`config.mk`:
```
export PLATFORM = ihp-sg13g2
export DESIGN_NAME = decode_stage
export DESIGN_NICKNAME = d
export VERILOG_FILES = /design/src/rtl/decode_stage.sv
export SDC_FILE = /design/constraint.sdc
export NUM_CORES = 1
export LEC_CHECK = 0
export BUFFER_PORTS_ARGS = -buffer_cell sg13g2_buf_2
export CAP_MARGIN = 15
export CORE_MARGIN = 30
export CORE_UTILIZATION = 54
export DETAILED_ROUTE_END_ITERATION = 6
export PLACE_DENSITY = 0.92
export RECOVER_POWER = 25
export SYNTH_ARGS = -nofsm -noshare
export SYNTH_HDL_FRONTEND = slang
export SYNTH_SLANG_ARGS = --single-unit
export TNS_END_PERCENT = 30
```
`constraint.sdc`:
```
create_clock -name clock -period 1.31 [get_ports clock]
set_input_delay 0 -clock clock [delete_from_list [all_inputs] [get_ports clock]]
set_output_delay 0 -clock clock [all_outputs]
set_load 0.01 [all_outputs]
```
`src/rtl/decode_stage.sv`:
```
// Registered SIMPLE-core decode stage: valid/ready in and out, decoded fields one cycle
// after accept, and a per-register busy scoreboard that interlocks read-after-write hazards.
module decode_stage #(
  parameter int unsigned INSN_W     = 16,
  parameter int unsigned REG_AW     = 3,
  parameter bit          SCOREBOARD = 1'b1
) (
  input  logic              clock,
  input  logic              reset,
  input  logic              in_valid,
  output logic              in_ready,
  input  logic [INSN_W-1:0] in_insn,
  input  logic              flush,
  input  logic              wb_valid,
  input  logic [REG_AW-1:0] wb_addr,
  output logic              out_valid,
  input  logic              out_ready,
  output logic              sign_ex,
  output logic              ar_mux,
  output logic              br_mux,
  output logic [3:0]        s_alu,
  output logic              input_mux,
  output logic              mem_we,
  output logic              reg_we,
  output logic [REG_AW-1:0] wr_addr,
  output logic              adr_mux,
  output logic              pc_load,
  output logic [2:0]        cond,
  output logic              hazard
);

  localparam int unsigned NREGS = 2 ** REG_AW;

  typedef struct packed {
    logic              sign_ex;
    logic              ar_mux;
    logic              br_mux;
    logic [3:0]        s_alu;
    logic              input_mux;
    logic              mem_we;
    logic              reg_we;
    logic [REG_AW-1:0] wr_addr;
    logic              adr_mux;
    logic              pc_load;
    logic [2:0]        cond;
  } dec_t;

  localparam dec_t DEC_RESET = '{s_alu: 4'b1111, default: '0};

  logic [1:0]        cls;
  logic [3:0]        op;
  logic [4:0]        top5;
  logic [2:0]        ra;
  logic [2:0]        rb;
  logic [REG_AW-1:0] ra_w;
  logic [REG_AW-1:0] rb_w;
  logic              rd_ra;
  logic              rd_rb;
  logic              ra_busy;
  logic              rb_busy;
  logic              hazard_c;
  logic              accept;
  logic              out_fire;
  logic              unused_insn;
  dec_t              dec;

  dec_t              out_q;
  dec_t              out_d;
  logic              out_valid_q;
  logic              out_valid_d;
  logic [NREGS-1:0]  busy_q;
  logic [NREGS-1:0]  busy_d;

  assign cls         = in_insn[15:14];
  assign op          = in_insn[7:4];
  assign top5        = in_insn[15:11];
  assign ra          = in_insn[13:11];
  assign rb          = in_insn[10:8];
  assign ra_w        = REG_AW'(ra);
  assign rb_w        = REG_AW'(rb);
  assign unused_insn = ^in_insn;

  // Instruction field decode, purely from the presented word.
  always_comb begin
    dec           = DEC_RESET;
    dec.sign_ex   = (cls == 2'b11);
    dec.ar_mux    = ((cls == 2'b11) && (op <= 4'b0110)) || (top5 == 5'b10001);
    dec.br_mux    = !((cls == 2'b10) && in_insn[13]);
    dec.input_mux = (cls == 2'b11) && (op == 4'b1100);
    dec.mem_we    = (cls == 2'b01);
    dec.adr_mux   = ((cls == 2'b11) && (op <= 4'b1011)) || (cls == 2'b10);
    dec.pc_load   = (top5 == 5'b10100) || (top5 == 5'b10111);
    dec.cond      = rb;

    if (cls == 2'b11) begin
      case (op)
        4'b0101: dec.s_alu = 4'b0001;
        4'b0110: dec.s_alu = 4'b1100;
        default: dec.s_alu = op;
      endcase
    end else if (!cls[1]) begin
      dec.s_alu = 4'b0000;
    end else if (top5 == 5'b10000) begin
      dec.s_alu = 4'b1100;
    end else if ((top5 == 5'b10100) || (top5 == 5'b10111)) begin
      dec.s_alu = 4'b0000;
    end else begin
      dec.s_alu = 4'b1111;
    end

    if ((cls == 2'b11) && (op <= 4'b1100)) begin
      dec.reg_we  = 1'b1;
      dec.wr_addr = rb_w;
    end else if (cls == 2'b00) begin
      dec.reg_we  = 1'b1;
      dec.wr_addr = ra_w;
    end else if (top5 == 5'b10000) begin
      dec.reg_we  = 1'b1;
      dec.wr_addr = rb_w;
    end
  end

  assign rd_ra = (cls == 2'b11) || (cls == 2'b01);
  assign rd_rb = (cls == 2'b11) || (cls == 2'b00) || (cls == 2'b01) || (top5 == 5'b10111);

  // A source is blocked by a retiring-later write already issued, or by the one
  // sitting in the output register that has not yet set its busy bit.
  always_comb begin
    ra_busy  = busy_q[ra_w] || (out_valid_q && out_q.reg_we && (out_q.wr_addr == ra_w));
    rb_busy  = busy_q[rb_w] || (out_valid_q && out_q.reg_we && (out_q.wr_addr == rb_w));
    hazard_c = SCOREBOARD && !reset && in_valid &&
               ((rd_ra && ra_busy) || (rd_rb && rb_busy));
  end

  assign hazard   = hazard_c;
  assign in_ready = !reset && !flush && !hazard_c && (!out_valid_q || out_ready);
  assign accept   = in_valid && in_ready;
  assign out_fire = out_valid_q && out_ready && !flush;

  always_comb begin
    out_valid_d = out_valid_q;
    out_d       = out_q;
    if (flush) begin
      out_valid_d = 1'b0;
    end else if (accept) begin
      out_valid_d = 1'b1;
      out_d       = dec;
    end else if (out_ready) begin
      out_valid_d = 1'b0;
    end
  end

  // Clear is applied before set so a same-cycle set on the same register wins.
  always_comb begin
    busy_d = busy_q;
    if (wb_valid) begin
      busy_d[wb_addr] = 1'b0;
    end
    if (out_fire && out_q.reg_we) begin
      busy_d[out_q.wr_addr] = 1'b1;
    end
    if (!SCOREBOARD) begin
      busy_d = '0;
    end
  end

  always_ff @(posedge clock or posedge reset) begin
    if (reset) begin
      out_valid_q <= 1'b0;
      out_q       <= DEC_RESET;
      busy_q      <= '0;
    end else begin
      out_valid_q <= out_valid_d;
      out_q       <= out_d;
      busy_q      <= busy_d;
    end
  end

  assign out_valid = out_valid_q;
  assign sign_ex   = out_q.sign_ex;
  assign ar_mux    = out_q.ar_mux;
  assign br_mux    = out_q.br_mux;
  assign s_alu     = out_q.s_alu;
  assign input_mux = out_q.input_mux;
  assign mem_we    = out_q.mem_we;
  assign reg_we    = out_q.reg_we;
  assign wr_addr   = out_q.wr_addr;
  assign adr_mux   = out_q.adr_mux;
  assign pc_load   = out_q.pc_load;
  assign cond      = out_q.cond;

endmodule

```
After elaboration in Yosys (flattened, before gate mapping). Cells that the tools add are included.

Output and inout bits: 21. Bits of input ports: 25. Logic and storage cells: 99. Bits in registers: 27.

Multiplexer cells: 21. Order comparisons: 9. Bitwise gates (word level): 4. Equal/unequal tests: 12. Reduce and logical (&&, ||, !) cells: 40.

Operators by type and width (number): 4-bit 2-to-1 mux (7); 1-bit logical AND (21); 5-bit == test, second input constant (4); 3-bit by 4-bit less-than comparator with 1-bit output, second input constant (4); 8-bit 2-to-1 mux (2); 1-bit logical OR (11); 8-bit bitwise AND (1); 4-bit by 3-bit == test with 1-bit output, second input constant (2); 4-bit less-or-equal comparator, second input constant (2); 8-bit inverter (1); 8-bit bitwise OR (1); 4-bit one-hot mux with 2 select lines (1); 1-bit 2-to-1 mux (7); 1-bit binary-select mux with 3-bit select (2); 1-bit demux with 3-bit select (2); 3-bit == test (2); 3-bit by 1-bit >= comparator with 1-bit output, second input constant (2); 1-bit zero test (5); 2-bit == test, second input constant (2); 4-bit == test, second input constant (1); 4-bit by 3-bit less-or-equal comparator with 1-bit output, second input constant (1); 3-bit nonzero test (1); 2-bit by 1-bit == test with 1-bit output, second input constant (1); 2-bit zero test (1); other kinds (2) (2).

Logic depth before layout (Yosys ltp). Gate-level depths: netlist of the first run.

Depth in word-level cells: 13. Depth in mapped cells: 8. Mapped depth without buffers: 5.

Least setup slack after synthesis of the first run. No wires, ideal clock.

Path kind: register to register. Start: reg out_q (netlist bit wr_addr[2]). End: reg out_q (netlist bit wr_addr[1]). Period minus slack after synthesis: 1.256 ns. Path slack: 0.054 ns. Required time: 1.188 ns. Setup time: 0.122 ns. Arrival: 1.134 ns. Cell stages (with the launch flop): 8. Cells stage by stage: dfrbpq_1 > xor2_1 > or4_1 > nand3_1 > a221oi_1 > buf_8 > buf_16 > mux2_1.

Word-level cells in the longest chain between the ends: 11. Elaborated cells on any way between the ends: 15.

Ends and longest elaborated chain: start: declaration (RTL line 67) `dec_t out_q;`; start signal: assignment (RTL line 174) `out_q <= out_d;`; 3-bit == test (on tied branches) (RTL line 129, 130); 1-bit logical AND (on tied branches) (RTL line 129, 130); 1-bit logical OR (on tied branches) (RTL line 129, 130); 1-bit logical AND (RTL line 132) `((rd_ra && ra_busy) || (rd_rb && rb_busy));`; 1-bit logical OR * (RTL line 132); 1-bit logical AND * (RTL line 131) `hazard_c = SCOREBOARD && !reset && in_valid &&`; 1-bit zero test * (RTL line 136) `assign in_ready = !reset && !flush && !hazard_c && (!out_valid_q || out_ready);`; 1-bit logical AND * (2 in a row) (RTL line 136); 1-bit logical AND * (RTL line 137) `assign accept = in_valid && in_ready;`; 2-bit AND reduction (no source line) *.

Every way passes the cells marked *; elsewhere a longest branch is shown, timed or not. A chain may end at the register's enable or synchronous reset.

Worst setup path after layout of the first run.
Start: reg busy_q[7]. End: reg out_q (netlist bit s_alu[2]).

Word-level cells in the longest chain between the ends: 11. Elaborated cells on any way between the ends: 15.

Ends and longest elaborated chain: start: declaration (RTL line 71) `logic [NREGS-1:0] busy_q;`; start signal: assignment (RTL line 175) `busy_q <= busy_d;`; 1-bit binary-select mux with 3-bit select (on tied branches) (RTL line 129, 130); 1-bit 2-to-1 mux (on tied branches) (RTL line 129, 130); 1-bit logical OR (on tied branches) (RTL line 129, 130); 1-bit logical AND (RTL line 132); 1-bit logical OR * (RTL line 132); 1-bit logical AND * (RTL line 131); 1-bit zero test * (RTL line 136); 1-bit logical AND * (2 in a row) (RTL line 136); 1-bit logical AND * (RTL line 137); 2-bit AND reduction (no source line) *.

Every way passes the cells marked *; elsewhere a longest branch is shown, timed or not. The select of a mux whose other input is x is not followed.

==> flow_metrics.env, run 1 <==
export IMPL_via_per_inst=5.858
export IMPL_drt_metal2_wl_um=3224
export IMPL_rsz0062_at_grt="yes"
export IMPL_ant_nets=0
export IMPL_drc=0
export IMPL_crit_type="reg -> reg"
export IMPL_avgSynthCellArea_um2=17.65
export IMPL_grt_pass1_vias=1336
export IMPL_crit_required_ns=1.38
export IMPL_clk_latency_ns=0.19
export IMPL_io_pins=46
export IMPL_r2r_end="s_alu[2]"
export IMPL_die_w_um=134.1
export IMPL_crit_arrival_ns=1.38
export IMPL_grt_max_degree=9
export IMPL_design_area_mm2=0.003440
export IMPL_cts_tree="done"
export IMPL_status="finished, final reports clean"
export IMPL_row_count=19
export IMPL_synth_area_leader_cell="dfrbpq_1"
export IMPL_hold_path_class="in -> reg"
export IMPL_internal_power_mw=1.655
export IMPL_p_per_area_mw_per_mm2=599.1
export IMPL_core_mm2=0.005274
export IMPL_routed_wl_um=5753
export IMPL_fmax_mhz=765.3
export IMPL_irDropWorstVdd_mv=4.542
export IMPL_maxCapViolations=0
export IMPL_netlist_area_mm2=0.002965
export IMPL_grt_util_all_layers_pct=4.334
export IMPL_overflow=0
export IMPL_crit_end="s_alu[2]"
export IMPL_cp_slowest_cell="a221oi_1"
export IMPL_fp_dieArea_mm2=0.01798
export IMPL_yosysWarnings=1
export IMPL_setup_viol=0
export IMPL_crit_path_max_incr_delay_ns=0.27
export IMPL_seqPwrFrac_pct=64.8
export IMPL_finalWorstSetupSlack_ns=0.003339
export IMPL_grt_pass1_wl_um=8604
export IMPL_startpoint="busy_q[7]"
export IMPL_dp_slack_ns=-0.02905
export IMPL_antenna_found_initial=0
export IMPL_r2r_cells=6
export IMPL_nets=252
export IMPL_fin_cells=226
export IMPL_die_y_um=134.1
export IMPL_n_fill_cell=258
export IMPL_route_vias_total=1324
export IMPL_switching_share_pct=19.67
export IMPL_power_frac_clock_pct=14.9
export IMPL_reg2reg_slack_ns=0.003
export IMPL_cts_sinks=27
export IMPL_start_util_pct=56.21
export IMPL_wl_metal4_um=154
export IMPL_p_switching_mw=0.4054
export IMPL_power_leakage_nw=137.0
export IMPL_first_pass_iters=4
export IMPL_synthTopCellsByArea="dfrbpq_1, mux2_1, o21ai_1"
export IMPL_synth_fp_nets=193
export IMPL_dp_cells=215
export IMPL_fin_crit_sh_pct=99.75
export IMPL_slew_violations=0
export IMPL_critPathMaxFanout=7
export IMPL_place_gp_congestion=0.5270
export IMPL_cp_start_kind="flip-flop"
export IMPL_clock_root_buffer="buf_4"
export IMPL_dp_hpwl_um=4826
export IMPL_r2r_start="busy_q[7]"
export IMPL_crit_chain="mux4_1 > nand2_2 > nand3_1 > a221oi_1 > buf_4 > mux2_2"
export IMPL_yosysTopAreaCellShare_pct=44.62
export IMPL_avgRoutedWirePerCell_um=25.46
export IMPL_synthesis_instances=168
export IMPL_crit_path_end_kind="flip-flop"
export IMPL_portBuffers=41
export IMPL_numCtsBuffers=5
export IMPL_fin_crit_ns=1.307
export IMPL_slew_headroom_pct=90.66
export IMPL_path_clk_slew_ns=0.05
export IMPL_tightest_slew_ns=0.2342
export IMPL_hold_depth=2
export IMPL_ys_ff_latch=27
export IMPL_drtIter0Drc=83
export IMPL_cts_max_level=2
export IMPL_hold_viol_final=0
export IMPL_synth_seq_area_share_pct=44.62
export IMPL_metal3_length_um=2375
export IMPL_clk_path_buf_depth=2
export IMPL_p_comb_share_pct=20.4
export IMPL_dpl_instance_area_mm2=0.003295
export IMPL_clock_skew_ns=0.004469
export IMPL_area_delta_synth_final_pct=16.03
export IMPL_layout_drive_gt1_share_pct=30.09
export IMPL_finalCoreUtilization_pct=65.22
export IMPL_nWellTaps=0
export IMPL_antenna_cells=0
export IMPL_yosysUniqueCellTypes=29
export IMPL_drv_fanout=0
[kinds of logic after synthesis]
family | share of synthesized area [%]
xor gates and xnor gates | 3.427
buffers and inverters | 7.038
and+or+nand+nor | 16.22
DFF | 44.62
muxes | 17.81
AOI/OAI and AO/OA | 10.89
[through the flow]
step | total power [mW] | setup TNS (ns) | hold WS (ns)
finish | 2.061 | 0 | 0.05226
global route | 2.151 | -0.8966 | 0.03894
CTS | 2.069 | 0 | 0.04668
detailed placement | 1.764 | -0.2803 | 0.1911
global placement | 1.748 | 0 | 0.1827
floorplan | 1.585 | 0 | 0.03763
[cell usage in the layout, fill, tap and decap left out, types with 2 or more instances in the layout]
cell      instances
buf_2            40
o21ai_1          20
dfrbpq_1         17
buf_1            16
inv_1            15
mux2_1           15
nand2_1          11
dfrbpq_2         10
nand2b_1          9
mux2_2            9
nor2_1            7
buf_4             7
nor2b_1           6
a22oi_1           6
xor2_1            6
and2_1            5
nand3_1           4
a21oi_1           4
or2_1             4
nor3_1            3
mux4_1            2
a21o_1            2
[sequential cells by signal, indices dropped and copies added, names as in the netlist]
signal     cells
busy_q         8
s_alu          4
cond           3
wr_addr        3
adr_mux        1
ar_mux         1
br_mux         1
input_mux      1
mem_we         1
out_valid      1
pc_load        1
reg_we         1
sign_ex        1
[how the worst min path moves through the flow]
stage               startpoint       to
detailed placement       reset   hazard
finish              in_insn[9]  cond[1]
floorplan                reset   hazard
global route        in_insn[9]  cond[1]
global placement         reset   hazard
CTS                 in_insn[9]  cond[1]
[power by group through the flow]
| stage | sequential, mW | combinational, mW | clock, mW |
|---|---|---|---|
| after floorplan | 1.35 | 0.233 | 0 |
| after global placement | 1.34 | 0.411 | 0 |
| after detailed placement | 1.34 | 0.421 | 0 |
| after CTS | 1.33 | 0.423 | 0.316 |
| after global routing | 1.34 | 0.462 | 0.345 |
| final | 1.33 | 0.420 | 0.306 |
[area by class of cell]
| cell class | instances | area (um^2) | area share (%) |
|---|---|---|---|
| multi-input combinational | 121 | 1437 | 41.77 |
| sequential | 27 | 1341 | 38.98 |
| timing repair buffer | 58 | 508.0 | 14.77 |
| inverter | 14 | 76.20 | 2.215 |
| clock buffer | 5 | 72.58 | 2.110 |
| clock inverter | 1 | 5.443 | 0.1582 |
[routing by layer]
metal / share of wire, % / GRT usage (%) / vias up
Metal1: - / - / 716
Metal2: 56 / 11.28 / 589
Metal3: 41 / 6.587 / 19
Metal4: 2.7 / 0 / 0
Metal5: 0 / 0 / -
[worst max-delay path, delay by kind of cell (launching register included)]
family                 cells  cell delay, ns
AO/OA/AOI/OAI              1            0.27
buffers and inverters      1            0.19
flip-flops                 1            0.20
multiplexers               2            0.39
AND/OR/NAND/NOR            2            0.14
[synth_stat cells (all sizes together)]
master / count
mux2: 24
o21ai: 20
and3: 1
nor2b: 6
xnor2: 1
nand2b: 9
a21oi: 4
buf: 6
or2: 5
nand2: 12
nor3: 3
xor2: 6
and2: 5
inv: 14
mux4: 2
dfrbpq: 27
a21o: 2
nand3b: 1
nor4: 1
a22oi: 6
nor2: 7
or4: 1
a221oi: 1
nand3: 4
[what timing repair did]
action / 4_1_cts / 5_1_grt
hold buffers: 0 / 0
setup buffers: 1 / 4
pin swaps: 2 / 3
endpoints found under the setup margin: 13 / 18
gates resized for setup: 2 / 11
(Power assumes the default switching activity.)
==> run 2, diff against run 1 <==
- CTS_BUF_LIST: not set -> sg13g2_buf_16
==> flow_metrics.env, run 2 (synthesis gave the netlist of run 1 again) <==
export IMPL_dp_hpwl_um=4826
export IMPL_cp_start_kind="flip-flop"
export IMPL_tightest_slew_ns=0.2375
export IMPL_internal_power_mw=2.070
export IMPL_power_frac_clock_pct=30.7
export IMPL_critPathMaxFanout=8
export IMPL_cts_sinks=27
export IMPL_crit_path_end_kind="flip-flop"
export IMPL_crit_arrival_ns=1.34
export IMPL_n_fill_cell=239
export IMPL_hold_path_class="in -> reg"
export IMPL_io_pins=46
export IMPL_area_delta_synth_final_pct=20.87
export IMPL_slew_violations=0
export IMPL_grt_pass1_vias=1363
export IMPL_cts_tree="done"
export IMPL_irDropWorstVdd_mv=6.232
export IMPL_clk_path_buf_depth=2
export IMPL_p_switching_mw=0.4739
export IMPL_hold_viol_final=0
export IMPL_dp_cells=215
export IMPL_hold_buffers=0
export IMPL_reg2reg_slack_ns=-0.01
export IMPL_final_cell_mix="buf_2, buf_1, o21ai_1, dfrbpq_1"
export IMPL_dpl_instance_area_mm2=0.003295
export IMPL_drtIter0Drc=124
export IMPL_clk_latency_ns=0.13
export IMPL_die_w_um=134.1
export IMPL_rsz0062_at_grt="yes"
export IMPL_design_area_mm2=0.003583
export IMPL_grt_max_degree=9
export IMPL_first_pass_iters=4
export IMPL_setup_viol=3
export IMPL_ant_nets=0
export IMPL_place_gp_congestion=0.5270
export IMPL_routed_wl_um=6104
export IMPL_largest_register="busy_q"
export IMPL_fin_cells=227
export IMPL_slew_headroom_pct=90.53
export IMPL_grt_pass1_wl_um=9115
export IMPL_fin_crit_sh_pct=101.1
export IMPL_path_clk_slew_ns=0.02
export IMPL_via_per_inst=6.119
export IMPL_r2r_end="ar_mux"
export IMPL_hold_ws_ns=0.1202
export IMPL_fp_dieArea_mm2=0.01798
export IMPL_cts_max_level=2
export IMPL_r2r_cells=6
export IMPL_power_leakage_nw=133.7
export IMPL_antenna_found_initial=0
export IMPL_min_delay_start="in_insn[9]"
export IMPL_clock_skew_ns=0.0007351
export IMPL_clock_root_buffer="buf_16"
export IMPL_p_per_area_mw_per_mm2=709.9
export IMPL_core_mm2=0.005274
export IMPL_portBuffers=41
export IMPL_largest_reg_flops=8
export IMPL_maxCapViolations=0
export IMPL_crit_chain="mux4_1 > nand2_2 > nand3_1 > a221oi_1 > buf_4 > mux2_1"
export IMPL_drv_fanout=0
export IMPL_finalWorstSetupSlack_ns=-0.01382
export IMPL_crit_required_ns=1.32
export IMPL_nWellTaps=0
export IMPL_start_util_pct=56.21
export IMPL_die_y_um=134.1
export IMPL_numCtsBuffers=5
export IMPL_crit_path_max_incr_delay_ns=0.27
export IMPL_drc=0
export IMPL_grt_util_all_layers_pct=4.603
export IMPL_row_count=19
export IMPL_finalCoreUtilization_pct=67.94
export IMPL_hold_depth=2
export IMPL_seqPwrFrac_pct=52.7
export IMPL_layout_drive_gt1_share_pct=25.55
export IMPL_antenna_cells=0
export IMPL_final_common_cell="buf_2"
export IMPL_avgRoutedWirePerCell_um=26.89
export IMPL_p_comb_share_pct=16.6
export IMPL_crit_type="reg -> reg"
export IMPL_overflow=0
export IMPL_status="complete, but fails checks"
export IMPL_nets=253
export IMPL_fmax_mhz=755.4
export IMPL_r2r_start="busy_q[7]"
export IMPL_switching_share_pct=18.63
export IMPL_cp_slowest_cell="a221oi_1"
export IMPL_violations="setup timing"
export IMPL_hold_path_end="cond[1]"
export IMPL_fin_crit_ns=1.324
export IMPL_route_vias_total=1389
-- run 2: changes by cell type in the layout (fill, tap and decap cells not counted), sizes merged --
cell	change
buf	+1
-- run 2: cell type report --
class                           instances  area, um^2  share of cell area [%]
Timing Repair Buffer                   59       497.1                   13.87
Sequential cell                        27        1341                   37.42
Inverter                               14       76.20                   2.127
Clock buffer                            5       226.8                   6.329
Clock inverter                          1       5.443                  0.1519
Multi-Input combinational cell        121        1437                   40.10
-- run 2: how the worst max path moves through the flow --
stage	start	end	slack, ns
finish	busy_q[7]	ar_mux	-0.01
global route	busy_q[7]	ar_mux	-0.04
CTS	wr_addr[0]	s_alu[2]	0.002
detailed placement	wr_addr[0]	input_mux	-0.03
global placement	wr_addr[2]	ar_mux	0.05
floorplan	wr_addr[2]	wr_addr[1]	0.05
-- run 2: per-layer routing --
layer | vias up | GRT usage, % | routed length (um)
Metal1 | 718 | - | -
Metal3 | 45 | 6.726 | 2437
Metal4 | 0 | 0 | 258
Metal5 | - | 0 | 0
Metal2 | 626 | 12.33 | 3409
-- run 2: power by group through the flow --
stage	Clock, mW	Sequential, mW	Combinational [mW]
floorplan	0	1.35	0.233
global placement	0	1.34	0.411
detailed placement	0	1.34	0.421
CTS	0.792	1.34	0.427
global route	0.820	1.35	0.464
finish	0.781	1.34	0.422
-- run 2: critical path, delay by kind of cell, from the launching register on --
kind	cells	cell delay (ns)
buffers and inverters	1	0.21
flip-flops	1	0.19
multiplexers	2	0.38
AO/OA/AOI/OAI	1	0.27
AND/OR/NAND/NOR	2	0.15
-- run 2: what timing repair did --
item                                   4_1_cts  5_1_grt
endpoints found under the hold margin        0        0
pin swaps                                    2        4
setup buffers                                1        5
gates resized for setup                      1       12
setup endpoints to repair                   17       18
-- run 2: through the flow --
step                setup WS [ns]  total power, mW  TNS [ns]
floorplan                 0.05359            1.585         0
global placement          0.04515            1.748         0
detailed placement       -0.02905            1.764   -0.2803
CTS                      0.001751            2.555         0
global route             -0.04260            2.636   -0.4121
finish                   -0.01382            2.544  -0.02083
==> run 3, diff against run 2 <==
- ABC_AREA: not set -> 1
- CORE_UTILIZATION: 54 -> 55
==> flow_metrics.env, run 3 <==
export IMPL_status="finished, final reports clean"
export IMPL_row_count=20
export IMPL_rsz0062_at_grt="no"
export IMPL_hold_buffers=0
export IMPL_largest_reg_flops=8
export IMPL_io_pins=46
export IMPL_yosysWarnings=1
export IMPL_ys_flop_type="dfrbpq_1"
export IMPL_via_per_inst=6.098
export IMPL_yosysUniqueCellTypes=26
export IMPL_yosys_cell_count_top_type="nand2_1"
export IMPL_first_pass_iters=4
export IMPL_fp_dieArea_mm2=0.01894
export IMPL_clock_skew_ns=0.002230
export IMPL_p_comb_share_pct=15.6
export IMPL_antenna_found_initial=0
export IMPL_crit_type="reg -> reg"
export IMPL_hold_path_class="in -> reg"
export IMPL_largest_register="busy_q"
export IMPL_slew_violations=0
export IMPL_ys_ff_latch=27
export IMPL_crit_required_ns=1.32
export IMPL_p_switching_mw=0.5255
export IMPL_p_per_area_mw_per_mm2=651.0
export IMPL_avgRoutedWirePerCell_um=24.01
export IMPL_routed_wl_um=7371
export IMPL_dp_hpwl_um=6016
export IMPL_area_delta_synth_final_pct=16.81
export IMPL_dpl_instance_area_mm2=0.003643
export IMPL_cts_sinks=27
export IMPL_final_cell_mix="nand2_1, buf_2, nand4_1, buf_1"
export IMPL_fin_crit_ns=1.214
export IMPL_fin_setup_tns_ns=0
export IMPL_cts_max_level=2
export IMPL_netlist_area_mm2=0.003313
export IMPL_synthTopCellsByCount="nand2_1, nand4_1, dfrbpq_1"
export IMPL_n_fill_cell=297
export IMPL_final_common_cell="nand2_1"
export IMPL_startpoint="wr_addr[0]"
export IMPL_critPathMaxFanout=8
export IMPL_power_frac_clock_pct=31.4
export IMPL_cp_start_kind="flip-flop"
export IMPL_nWellTaps=0
export IMPL_clock_root_buffer="buf_16"
export IMPL_finalPower_mw=2.519
export IMPL_clk_path_buf_depth=2
export IMPL_grt_pass1_vias=1829
export IMPL_crit_arrival_ns=1.23
export IMPL_die_y_um=137.6
export IMPL_drtIter0Drc=121
export IMPL_drv_fanout=0
export IMPL_fin_crit_sh_pct=92.68
export IMPL_cts_tree="done"
export IMPL_r2r_start="wr_addr[0]"
export IMPL_fmax_mhz=823.6
export IMPL_power_leakage_nw=147.3
export IMPL_crit_chain="inv_4 > nor2_1 > nor3_1 > nand2_2 > nand2_1 > nor2b_2 > nor2b_2 > nor2_2 > buf_2 > nand4_1 > nand2_1"
export IMPL_start_util_pct=56.71
export IMPL_yosysTopAreaCellShare_pct=39.92
export IMPL_synthTopCellsByArea="dfrbpq_1, nand2_1, nand4_1"
export IMPL_crit_path_max_incr_delay_ns=0.23
export IMPL_maxCapViolations=0
export IMPL_synthesis_instances=248
export IMPL_internal_power_mw=1.994
export IMPL_hold_viol_final=0
export IMPL_nets=333
export IMPL_grt_max_degree=9
export IMPL_place_gp_congestion=0.5212
export IMPL_synth_area_leader_cell="dfrbpq_1"
export IMPL_design_area_mm2=0.003870
export IMPL_crit_path_end_kind="flip-flop"
export IMPL_core_mm2=0.005842
export IMPL_post_cts_resized=0
export IMPL_min_delay_start="flush"
export IMPL_setup_viol=0
export IMPL_synth_seq_area_share_pct=39.92
export IMPL_postCtsSetupRepairBufs=0
export IMPL_layout_drive_gt1_share_pct=21.50
export IMPL_overflow=0
export IMPL_die_w_um=137.6
export IMPL_ant_nets=0
export IMPL_cp_slowest_cell="dfrbpq_2"
export IMPL_clk_latency_ns=0.14
export IMPL_drc=0
export IMPL_switching_share_pct=20.86
export IMPL_antenna_cells=0
export IMPL_grt_util_all_layers_pct=5.301
export IMPL_avgSynthCellArea_um2=13.36
export IMPL_route_vias_total=1872
export IMPL_seqPwrFrac_pct=53.0
export IMPL_slew_headroom_pct=90.68
export IMPL_numCtsBuffers=5
export IMPL_tightest_slew_ns=0.2336
export IMPL_portBuffers=41
export IMPL_irDropWorstVdd_mv=5.669
export IMPL_synth_fp_nets=273
export IMPL_grt_pass1_wl_um=11560
export IMPL_path_clk_slew_ns=0.02
run 3: critical path, delay by kind of cell, from the launching register on:
kind          cells  cell delay, ns
simple gates      9            0.65
flops             1            0.23
buf+inv           2            0.20
run 3: power groups by stage:
stage	sequential [mW]	combinational, mW	clock, mW
2_1_floorplan	1.33	0.244	0
3_3_place_gp	1.33	0.389	0
3_5_place_dp	1.34	0.399	0
4_1_cts	1.33	0.405	0.799
5_1_grt	1.35	0.436	0.828
6_report	1.34	0.394	0.790
run 3: stage by stage:
stage	cells	hold WS [ns]	setup WS, ns	utilization, %
after global placement	301	0.1621	0.1027	62.36
after floorplan	248	0.03763	0.1946	-
after CTS	307	0.03068	0.04488	66.34
after global routing	307	0.05090	0.008610	66.24
after detailed placement	301	0.1809	0.07406	62.36
final	307	0.04331	0.09588	66.24
run 3: cell families (layout without fill, tap and decap cells):
| logic type | Yosys count | count (layout) | share of synthesized area [%] |
|---|---|---|---|
| XOR/XNOR | 3 | 3 | 1.314 |
| AO/OA/AOI/OAI | 26 | 26 | 7.337 |
| flip-flops | 27 | 27 | 39.92 |
| AND/OR/NAND/NOR | 154 | 154 | 39.81 |
| buffers and inverters | 38 | 97 | 11.61 |
run 3: cell type report:
class	instances	area, um^2	share of cell area (%)
clock buffer	5	226.8	5.860
clock inverter	1	5.443	0.1406
inverter	28	168.7	4.360
multi-input combinational	183	1609	41.58
sequential	27	1328	34.32
timing repair buffer	63	531.6	13.74
run 3: final timing paths:
path | slack (ns) | depth (start not counted) | to
worst max register to register | 0.1 | 11 | br_mux
max in group asynchronous | 0.64 | 4 | adr_mux
worst min-delay path | 0.04 | 2 | out_valid
worst max-delay path | 0.1 | 11 | br_mux
worst min register to register | 0.29 | 2 | input_mux
min in group asynchronous | 0.22 | 2 | wr_addr[0]
run 3: routing by layer:
metal	wire length, um	track usage, %	vias to the layer above
Metal5	0	0	-
Metal4	462	0.1647	0
Metal2	3671	13.34	822
Metal1	-	-	963
Metal3	3237	8.283	87
